## config.mk

```make
export PLATFORM = ihp-sg13g2
export DESIGN_NAME = stream_mux_n
export DESIGN_NICKNAME = d
export VERILOG_FILES = /design/src/rtl/stream_mux_n.sv
export SDC_FILE = /design/constraint.sdc
export NUM_CORES = 1
export LEC_CHECK = 0
export ABC_AREA = 1
export BUFFER_PORTS_ARGS = -buffer_cell sg13g2_buf_2
export CAP_MARGIN = 40
export CORE_MARGIN = 24
export CORE_UTILIZATION = 43
export DETAILED_ROUTE_END_ITERATION = 12
export GPL_TIMING_DRIVEN = 0
export HOLD_SLACK_MARGIN = 0.08
export PLACE_DENSITY = 0.78
export SLEW_MARGIN = 20
export SYNTH_ARGS = -nofsm -noshare
export SYNTH_HDL_FRONTEND = slang
export SYNTH_SLANG_ARGS = --single-unit
export TNS_END_PERCENT = 1
```

## constraint.sdc

```tcl
create_clock -name clk -period 0.99 [get_ports clk]
set_input_delay 0.198 -clock clk [delete_from_list [all_inputs] [get_ports clk]]
set_output_delay 0.198 -clock clk [all_outputs]
set_load 0.02 [all_outputs]
```

## src/rtl/stream_mux_n.sv

```systemverilog
// N-input registered stream selector with valid/ready handshakes.
// Fixed (sel-driven) or round-robin source selection; reports the supplying channel.
module stream_mux_n #(
    parameter int WIDTH   = 32,
    parameter int N       = 4,
    parameter int RR_MODE = 0,
    parameter int SEL_W   = (N > 1) ? $clog2(N) : 1
) (
    input  logic               clk,
    input  logic               rst,
    input  logic [N*WIDTH-1:0] in_data,
    input  logic [N-1:0]       in_valid,
    output logic [N-1:0]       in_ready,
    input  logic [SEL_W-1:0]   sel,
    output logic [WIDTH-1:0]   out_data,
    output logic               out_valid,
    input  logic               out_ready,
    output logic [SEL_W-1:0]   out_chan
);

    localparam int PTR_W = (N > 1) ? $clog2(N) : 1;

    logic [WIDTH-1:0] chan_data [N];
    logic [N-1:0]     grant;
    logic [SEL_W-1:0] grant_idx;
    logic [WIDTH-1:0] sel_data;
    logic             en;
    logic             xfer;

    logic [WIDTH-1:0] out_data_reg;
    logic             out_valid_reg;
    logic [SEL_W-1:0] out_chan_reg;
    logic [PTR_W-1:0] ptr_reg;
    logic [PTR_W-1:0] ptr_next;

    assign en = !out_valid_reg || out_ready;

    genvar gi;
    generate
        for (gi = 0; gi < N; gi++) begin : g_chan
            assign chan_data[gi] = in_data[gi*WIDTH +: WIDTH];
            assign in_ready[gi]  = grant[gi] & en;
        end
    endgenerate

    // Fixed mode: out-of-range sel grants nothing. Round-robin: first valid from ptr upward, wrapping.
    always_comb begin : grant_logic
        int  scan_idx;
        logic found;
        grant     = '0;
        grant_idx = '0;
        found     = 1'b0;
        scan_idx  = 0;
        if (RR_MODE == 0) begin
            for (int i = 0; i < N; i++) begin
                if (sel == SEL_W'(i)) begin
                    grant[i]  = 1'b1;
                    grant_idx = SEL_W'(i);
                end
            end
        end else begin
            for (int o = 0; o < N; o++) begin
                scan_idx = (int'(ptr_reg) + o) % N;
                if (!found && in_valid[scan_idx]) begin
                    found           = 1'b1;
                    grant[scan_idx] = 1'b1;
                    grant_idx       = SEL_W'(scan_idx);
                end
            end
        end
    end

    always_comb begin
        sel_data = '0;
        for (int i = 0; i < N; i++) begin
            if (grant[i]) begin
                sel_data = chan_data[i];
            end
        end
    end

    assign xfer = |(in_valid & in_ready);

    always_comb begin
        ptr_next = ptr_reg;
        if (xfer) begin
            if (grant_idx == SEL_W'(N - 1)) begin
                ptr_next = '0;
            end else begin
                ptr_next = PTR_W'(grant_idx) + PTR_W'(1);
            end
        end
    end

    always_ff @(posedge clk or negedge rst) begin
        if (!rst) begin
            out_data_reg  <= '0;
            out_valid_reg <= 1'b0;
            out_chan_reg  <= '0;
            ptr_reg       <= '0;
        end else begin
            ptr_reg <= ptr_next;
            if (en) begin
                if (xfer) begin
                    out_data_reg  <= sel_data;
                    out_chan_reg  <= grant_idx;
                    out_valid_reg <= 1'b1;
                end else begin
                    out_valid_reg <= 1'b0;
                end
            end
        end
    end

    assign out_data  = out_data_reg;
    assign out_valid = out_valid_reg;
    assign out_chan  = out_chan_reg;

endmodule
```

* Word level (Yosys, flattened, before mapping)
Cells that the tools add are included.
** Storage, ports and cells
- Register bits after elaboration :: 35
- Bits of input ports :: 137
- Output and inout port bits :: 39
- Word-level logic and storage cells :: 28
** Cells by class
- Equality and inequality tests :: 3
- Mux-type cells :: 12
- Bitwise operators :: 5
- Reduce and logical (&&, ||, !) cells :: 5
** Operators by type and width (number)
- 2-to-1 mux 32 bit :: 4
- 2-to-1 mux 1 bit :: 6
- AND 1 bit :: 4
- AND 4 bit :: 1
- equality test 2 bit, second input constant :: 2
- 2-to-1 mux 2 bit :: 2
- OR reduction 4 bit :: 1
- equality test 2 x 1 -> 1 bit, second input constant :: 1
- logical NOT 2 bit :: 1
- AND reduction 2 bit :: 1
- logical NOT 1 bit :: 1
- logical OR 1 bit :: 1

* Longest topological paths before layout
Gate-level depths: netlist (run 1).
- Depth in word-level cells :: 6
- Depth in mapped cells :: 9
- Depth with buffers taken out :: 8

* Least setup slack after synthesis (run 1)
OpenSTA, ideal clock, no wires.
- Kind :: reg-to-reg
- Start point :: register out_valid_reg (netlist: out_valid)
- End point :: register out_chan_reg[1] (netlist: out_chan[1])
- Library setup time :: 0.116 ns
- Arrival :: 0.928 ns
- Required time :: 0.874 ns
- Setup slack :: -0.054 ns
- Stages on the path, launching flop included :: 10
- Buffers on the path :: 1
- Period minus slack after synthesis :: 1.044 ns
- Cells stage by stage :: dfrbpq_1 -> inv_2 -> nor2_2 -> nor2_1 -> nand2_1 -> nand2_2 -> nor2_2 -> buf_8 -> nand2_2 -> nand2_1
** Between the ends
- Word-level cells in the longest chain between the ends :: 6
- Elaborated cells on any way between the ends :: 9
- Those cells by class :: bitwise: 5; reduce/logical: 4
** RTL lines
- start: declaration :: line 31 : logic out_valid_reg;
- start signal: assignment :: line 98 : out_valid_reg <= 1'b0;
- start signal: assignment :: line 107 : out_valid_reg <= 1'b1;
- start signal: assignment :: line 109 : out_valid_reg <= 1'b0;
- logical NOT 1 bit :: line 36 : assign en = !out_valid_reg || out_ready;
- logical OR 1 bit :: line 36
- AND 1 bit :: line 42 : assign in_ready[gi] = grant[gi] & en;
- net in_ready[3] :: line 13 : output logic [N-1:0] in_ready,
- AND 4 bit :: line 82 : assign xfer = |(in_valid & in_ready);
- OR reduction 4 bit :: line 82
- AND reduction 2 bit (no source line)
- end signal: assignment :: line 106 : out_chan_reg <= grant_idx;
- end: declaration :: line 32 : logic [SEL_W-1:0] out_chan_reg;
The timed path passes the listed nets, and every way through them passes these cells.
A chain may end at the register's enable or synchronous reset.

* Final worst setup path (run 1)
- Start point :: register out_valid_reg (netlist: out_valid)
- End point :: register out_data_reg[22] (netlist: out_data[22])
** Between the ends
- Word-level cells in the longest chain between the ends :: 6
- Elaborated cells on any way between the ends :: 9
- Those cells by class :: bitwise: 5; reduce/logical: 4
** RTL lines
- logical NOT 1 bit (*) :: line 36
- logical OR 1 bit (*) :: line 36
- AND 1 bit :: line 42
- AND 4 bit :: line 82
- OR reduction 4 bit :: line 82
- AND reduction 2 bit (no source line) (*)
- end signal: assignment :: line 105 : out_data_reg <= sel_data;
- end: declaration :: line 30 : logic [WIDTH-1:0] out_data_reg;
Every way passes the cells marked *; elsewhere a longest branch is shown, timed or not.

==> metrics, run 1 <==
Setup CP Type=register to register; FMAX=905 MHz; Layout area overhead=58.7%; Most common cell on crit path=nand2_2; Fin. Hold Viols=0; # DRC=0; first-pass GRT wire length=21.3 mm; fraction of layout instances using a drive strength above 1=0.508; internal power=3.38 mW; Psw=1.26 mW; Total Power=4.64 mW; Pre-Repair DR Iteration Count=4; multiplexer area fraction after synthesis=0; post-DP HPWL=13.1 mm; relative slew slack=0.903; worst-margin pin slew=0.244 ns; Pwr per Cell Area=737 nW/um^2; Tmin final=1.11 ns; clock root buffer=buf_4; maximum number of pins on one net before global-route repair=9; initial core utilization=0.457; Final WS setup=-0.115 ns; Mapped Cells=284; Total Routed Length=15.8 mm; CTS max path bufs=2; worst path cell trace=nand2_2 > nand2_1 > nor2b_1 > nor2_2 > nand2_2 > buf_4 > buf_4 > nand2_1 > nand2_2; sequential power share=0.531; port bufs=175; Design Area, Final=6290 um^2; count of final max-slew check failures=0; total global routing overflow=0; Cell variety after synth=15; Hold Crit Depth=3; CTS tree=done; fill cell count=421; Largest register FFs=32; post-route ant nets=0; CP Data Required Time=1.10 ns; R2R Setup Slk=-0.12 ns; R2R Path Start=out_valid; Setup crit end kind=register; unrepaired setup endpoints after global routing=true; DRT iter0 DRCs=240; chip width=144 um; crit path DAT=1.21 ns; Setup TNS Final=-2.22 ns; Synthesis Warnings=1; Worst IR Drop VDD=8.95 mV; routed vias=2,861; Avg Inst Size Synth=14.0 um^2; Worst R2R End=out_data[22]; height of the die=144 um; vias in the first global route=2,859; Worst Hold End=out_chan[1]; Site Rows=24; outcome=finished, violations left; complex-gate fraction of the synthesized area=0.179; clock share of power=0.159; violated checks=negative setup slack; LEAKAGE=199 nW; Layout Cells excl Fill=514; min-delay src=sel[1]; cts hold-fix bufs=0; worst skew pair latency=0.23 ns; Placed Cells=482; crit-path max FO=8; largest family of logic cells by synthesized area=simple AND/OR/NAND/NOR gates; most common cell after layout, fill and taps aside=buf_2; critical-path cell with the highest stage delay=dfrbpq_2; critical path's largest stage delay=0.20 ns; clock transition at the registers of the reported paths=0.05 ns; Core ar.=8670 um^2; pins over their fanout limit=0; power share of the combinational group=0.310; hold crit path type=input pin to register; CP delay by family, top=simple AND/OR/NAND/NOR gates; GRT Overall Usage=0.0973; Tcrit/Tclk final=1.12; final setup vio count=34; most frequent cells in the layout=buf_2 (184), nand2_1 (95), a22oi_1 (64); worst clock skew=0.00897 ns; Post-Syn Area=3960 um^2; XOR/XNOR share of the synthesized area=0; placed instance area=5720 um^2; Switching Share=0.272; FF+latch count, synth=35; n_diodes=0; Final Util=0.726; num tapcells=0; cts bufs inserted=9; Metal4 routed WL=589 um; final hold slack=0.198 ns; worst path bufs/invs=2; Max-cap violations=0; global placement routability congestion=0.592; initial antenna violation count=0; CP Launch Type=register; full die area=20,700 um^2; DRT Metal2 WL=7.93 mm; H-Tree Depth=3; drt wl/cell=30.7 um; clk sink count=35; Routed Metal3 length=7.25 mm; register area share after synthesis=0.433; Worst R2R Path Depth=9; net count reported at finish=646; CP startpoint=out_valid; simple-gate share of the synthesized area=0.325; # IOs=176; Syn Nets=421; Setup Slack @ Placement=-0.366 ns; vias per std cell=5.57
[per-layer routing]
layer   track usage  vias up  part of all wire
Metal1            -     1457                 -
Metal3        0.156       99              0.46
Metal2        0.243     1305              0.50
Metal4            0        0             0.037
Metal5            0        -                 0
[kinds of logic (layout without fill, tap and decap cells)]
family,after synthesis,count (layout)
DFF,35,35
AOI/OAI and AO/OA,65,65
buffers and inverters,27,257
and+or+nand+nor,157,157
[cells in the mapped netlist]
| cell | n | area (um^2) |
|---|---|---|
| a21o_1 | 1 | 12.7 |
| a22oi_1 | 64 | 694 |
| buf_1 | 12 | 87.1 |
| buf_4 | 3 | 43.5 |
| buf_8 | 3 | 70.8 |
| dfrbpq_1 | 35 | 1710 |
| inv_1 | 8 | 43.5 |
| inv_2 | 1 | 7.26 |
| nand2_1 | 109 | 791 |
| nand2_2 | 32 | 348 |
| nand3_1 | 3 | 27.2 |
| nor2_1 | 4 | 29.0 |
| nor2_2 | 5 | 54.4 |
| nor2b_1 | 2 | 18.1 |
| nor3_1 | 2 | 18.1 |
[power groups by stage]
stage / sequential (mW) / combinational [mW] / clock (mW)
after global placement: 2.46 / 1.20 / 0
final: 2.46 / 1.44 / 0.738
after global routing: 2.48 / 1.54 / 0.800
after floorplan: 2.65 / 0.437 / 0
after CTS: 2.46 / 1.38 / 0.740
after detailed placement: 2.48 / 1.26 / 0
[cell type report]
| cell class | instances | area, um^2 | share of cell area |
|---|---|---|---|
| Sequential cell | 35 | 1720 | 0.273 |
| Timing Repair Buffer | 214 | 2050 | 0.326 |
| Multi-Input combinational cell | 222 | 2050 | 0.327 |
| Clock buffer | 11 | 145 | 0.0231 |
| Buffer | 18 | 245 | 0.0390 |
| Inverter | 9 | 50.8 | 0.00808 |
| Clock inverter | 5 | 27.2 | 0.00433 |
[worst register-to-register path: stages (launching register included)]
cell and delay [ns]:
dfrbpq_2 0.20, nand2_2 0.06, nand2_1 0.07, nor2b_1 0.13, nor2_2 0.09, nand2_2 0.08, buf_4 0.11, buf_4 0.11
nand2_1 0.08, nand2_2 0.05
[worst max-delay path by stage]
stage	end	slack, ns	cells after the start
global route	out_data[22]	-0.18	9
detailed placement	out_data[31]	-0.37	11
global placement	out_data[30]	-0.17	8
finish	out_data[22]	-0.12	9
CTS	out_data[9]	-0.02	10
floorplan	out_chan[1]	0.01	9
[repair_timing]
action,4_1_cts,5_1_grt
setup endpoints to repair,33,36
gates resized for setup,28,16
pin swaps,11,18
setup buffers,14,2
gates cloned,0,0
(Power assumes the default switching activity.)
==> run 2: changes to the inputs <==
- ABC_AREA: 1 -> unset
- PLACE_DENSITY: 0.78 -> 0.79
==> metrics, run 2 <==
CP Data Required Time=0.79 ns; Total Power=4.62 mW; Total Routed Length=13.4 mm; initial core utilization=0.450; dominant cell type by area after synthesis=dfrbpq_1; Most common cell on crit path=nor2b_2; Setup CP Type=register to output port; final hold slack=0.297 ns; hold crit path type=input pin to register; final setup vio count=2; Final WS setup=-0.0292 ns; outcome=finished, violations left; global placement routability congestion=0.609; Fin. Hold Viols=0; Setup Slack @ Placement=-0.739 ns; vias per std cell=5.58; post-route ant nets=0; Cell variety after synth=15; GRT Overall Usage=0.0871; Site Rows=24; count of final max-slew check failures=0; unrepaired setup endpoints after global routing=true; initial antenna violation count=0; most frequent cells after synthesis=dfrbpq_1 (35), mux2_1 (35), mux4_1 (32); FF+latch count, synth=35; relative slew slack=0.906; worst path cell trace=nand2b_2 > nor2b_2 > nor2b_2 > buf_8; total global routing overflow=0; violated checks=negative setup slack; maximum number of pins on one net before global-route repair=9; cts bufs inserted=9; # IOs=176; complex-gate fraction of the synthesized area=0; crit-path max FO=6; critical-path cell with the highest stage delay=dfrbpq_1; DRT iter0 DRCs=68; Pre-Repair DR Iteration Count=4; most common cell after layout, fill and taps aside=buf_2; Tmin final=1.02 ns; # DRC=0; vias in the first global route=2,188; clock transition at the registers of the reported paths=0.04 ns; CP delay by family, top=simple AND/OR/NAND/NOR gates; pins over their fanout limit=0; CP Launch Type=register; clock root buffer=buf_4; height of the die=143 um; Placed Cells=316; Avg Inst Size Synth=30.6 um^2; crit path DAT=0.82 ns; Largest register FFs=32; worst-margin pin slew=0.237 ns; multiplexer area fraction after synthesis=0.480; post-DP HPWL=11.4 mm; Setup TNS Final=-0.0572 ns; register area share after synthesis=0.444; most area-consuming cells after synthesis=dfrbpq_1 (44%), mux4_1 (32%), mux2_1 (16%), buf_8 (3.1%), buf_2 (0.70%); Synthesis Warnings=1; Design Area, Final=6070 um^2; Layout Cells excl Fill=336; largest family of logic cells by synthesized area=multiplexers; chip width=143 um; Layout area overhead=57.2%; Pwr per Cell Area=762 nW/um^2; Final Util=0.707; Mapped Cells=126; XOR/XNOR share of the synthesized area=0; first-pass GRT wire length=18.0 mm; routed vias=1,874; Synth top area share=0.444; clk sink count=35; worst skew pair latency=0.23 ns; LEAKAGE=216 nW; Tcrit/Tclk final=1.03; placed instance area=5560 um^2; net count reported at finish=470; fraction of layout instances using a drive strength above 1=0.625; Core ar.=8580 um^2; n_diodes=0; FMAX=981 MHz; most frequent cells in the layout=buf_2 (177), mux2_1 (35), dfrbpq_1 (35); port bufs=174; CTS max path bufs=2; ys flop type=dfrbpq_1; Post-Syn Area=3860 um^2; simple-gate share of the synthesized area=0.0324; Max-cap violations=0; worst path bufs/invs=1; critical path's largest stage delay=0.19 ns; full die area=20,400 um^2; worst clock skew=0.00578 ns; H-Tree Depth=3; drt wl/cell=39.9 um; num tapcells=0; Setup crit end kind=output port; Syn Nets=263; CTS tree=done; Worst IR Drop VDD=7.82 mV
-- run 2: area by class of cell --
cell class / instances / area (um^2)
clock buffer: 9 / 131
timing repair buffer: 196 / 2010
multi-input combinational: 80 / 1990
clock inverter: 5 / 27.2
sequential: 35 / 1710
fill: 378 / 2510
buffer: 11 / 200
-- run 2: repair_timing --
item / 4_1_cts / 5_1_grt
setup buffers: 4 / 2
endpoints found under the setup margin: 36 / 32
pin swaps: 3 / 0
endpoints found under the hold margin: 0 / 0
hold buffers: 0 / 0
resized for setup: 37 / 5
-- run 2: routing by layer --
layer / part of all wire / up-vias / GRT usage / wire, um
Metal1: - / 992 / - / -
Metal2: 0.57 / 863 / 0.227 / 7650
Metal3: 0.42 / 19 / 0.133 / 5670
Metal4: 0.0065 / 0 / 0 / 87
Metal5: 0 / - / 0 / 0
-- run 2: final timing paths --
check                            startpoint      endpoint  slack [ns]  depth (start not counted)
worst max-delay path              out_valid   in_ready[0]       -0.03                          4
worst min-delay path              out_ready     out_valid        0.30                          4
worst max register to register    out_valid   out_chan[1]        0.01                          6
worst min register to register  out_chan[0]   out_chan[0]        0.31                          2
max in group asynchronous               rst  out_data[16]        0.33                          3
min in group asynchronous               rst   out_data[8]        0.36                          2
-- run 2: kinds of logic (layout without fill, tap and decap cells) --
family | after synthesis | after routing
flip-flops | 35 | 35
AND/OR/NAND/NOR | 13 | 13
multiplexers | 67 | 67
buffers and inverters | 11 | 221
-- run 2: report_power, final --
| group | switching (mW) | internal, mW |
|---|---|---|
| clock network | 0.340 | 0.348 |
| logic | 0.615 | 0.835 |
| registers | 0.121 | 2.36 |
-- run 2: tightest hold or removal path: stages --
cell      delay [ns]
buf_2           0.05
nand2b_2        0.11
buf_1           0.08
nand3_1         0.06
==> run 3: changes to the inputs <==
--- a/constraint.sdc
+++ b/constraint.sdc
@@ -3,2 +3,2 @@
 set_output_delay 0.198 -clock clk [all_outputs]
-set_load 0.02 [all_outputs]
+set_load 0.1 [all_outputs]
==> metrics, run 3 (synthesis gave the netlist of run 2 again) <==
Worst IR Drop VDD=8.42 mV; Metal4 Usage GRT=0.00874; initial core utilization=0.450; cts bufs inserted=9; Tmin final=1.07 ns; chip width=143 um; CP startpoint=out_valid; Core ar.=8580 um^2; count of final max-slew check failures=0; Setup TNS Final=-0.448 ns; worst path cell trace=nand2b_2 > nor2b_2 > and2_1 > buf_8; n_diodes=0; fill cell count=380; CTS max path bufs=2; relative slew slack=0.900; Pwr per Cell Area=939 nW/um^2; Max-cap violations=0; gr busiest metal=Metal2; CTS tree=done; global placement routability congestion=0.600; violated checks=negative setup slack; R2R Setup Slk=-0.02 ns; Fin. Hold Viols=0; routing usage on Metal2=0.231; clk sink count=35; CP Launch Type=register; hold crit path type=input pin to async pin; GRT Overall Usage=0.0920; Multi-input gate area=1990 um^2; routed vias=1,952; maximum number of pins on one net before global-route repair=9; Worst R2R Path Depth=6; critical path's largest stage delay=0.19 ns; Crit path depth=4; most frequent cells in the layout=buf_2 (174), mux2_1 (35), dfrbpq_1 (34); LEAKAGE=211 nW; crit-path max FO=5; H-Tree Depth=3; critical-path cell with the highest stage delay=dfrbpq_2; worst-margin pin slew=0.251 ns; vias in the first global route=2,271; total global routing overflow=0; most common cell after layout, fill and taps aside=buf_2; Pre-Repair DR Iteration Count=4; height of the die=143 um; # DRC=0; Total Power=5.80 mW; net count reported at finish=471; critical path endpoint=in_ready[2]; Site Rows=24; final setup vio count=29; CP Data Required Time=0.79 ns; Routed Metal3 length=5.89 mm; placed instance area=5570 um^2; Placed Cells=316; Final WS setup=-0.0772 ns; worst path bufs/invs=1; num tapcells=0; port bufs=174; Tcrit/Tclk final=1.08; post-DP HPWL=11.4 mm; first-pass GRT wire length=19.1 mm; fraction of layout instances using a drive strength above 1=0.628; Layout area overhead=59.8%; initial antenna violation count=0; Worst R2R End=out_data[30]; Setup Slack @ Placement=-0.721 ns; pins over their fanout limit=0; FMAX=937 MHz; CP delay by family, top=simple AND/OR/NAND/NOR gates; Final Util=0.719; Setup CP Type=register to output port; Setup crit end kind=output port; crit path DAT=0.87 ns; # IOs=176; clock transition at the registers of the reported paths=0.05 ns; full die area=20,400 um^2; Layout Cells excl Fill=339; Total Routed Length=13.6 mm; Largest register FFs=32; final hold slack=0.174 ns; worst skew pair latency=0.23 ns; cts hold-fix bufs=0; Metal3 usage=0.140; post-route ant nets=0; unrepaired setup endpoints after global routing=true; DRT iter0 DRCs=106; Design Area, Final=6170 um^2; sequential cell area=1720 um^2; worst clock skew=0.00803 ns; outcome=finished, violations left; clock root buffer=buf_4; drt wl/cell=40.0 um; DRT Metal2 WL=7.22 mm; Metal4 routed WL=432 um; vias per std cell=5.76; R2R Path Start=out_valid
## run 3: worst min-delay path by stage
stage | endpoint | start | slack, ns | cells past startpoint
floorplan | out_chan[0] | rst | 0.30 | 0
global placement | out_chan[0] | out_chan[0] | 0.28 | 2
detailed placement | out_chan[0] | out_chan[0] | 0.29 | 2
CTS | out_data[31] | rst | 0.17 | 1
global route | out_data[31] | rst | 0.15 | 1
finish | out_data[31] | rst | 0.17 | 1
## run 3: where the power goes
part | internal, mW | switching [mW] | total (mW)
Combinational | 0.870 | 1.71 | 2.58
Sequential | 2.37 | 0.122 | 2.49
Clock | 0.371 | 0.356 | 0.727
Total | 3.61 | 2.19 | 5.80
## run 3: cell type report
type / count / area share
multi-input combinational: 80 / 0.323
clock inverter: 5 / 0.00441
buffer: 11 / 0.0309
clock buffer: 11 / 0.0235
timing repair buffer: 197 / 0.340
sequential: 35 / 0.278
## run 3: what timing repair did
action | in CTS | in global routing
resized for setup | 48 | 0
setup endpoints to repair | 37 | 34
gates cloned | 0 | 0
setup buffers | 7 | 0
pin swaps | 3 | 1
## run 3: per-layer routing
layer,up-vias,share of wire
Metal3,57,0.43
Metal4,2,0.032
Metal1,994,-
Metal2,899,0.53
Metal5,-,0.00030
## run 3: worst register-to-register path, stage by stage, from the launching register on
cell	delay, ns
dfrbpq_2	0.19
nand2b_2	0.08
nand3_1	0.08
nand2_2	0.18
buf_8	0.14
buf_16	0.08
mux2_1	0.13
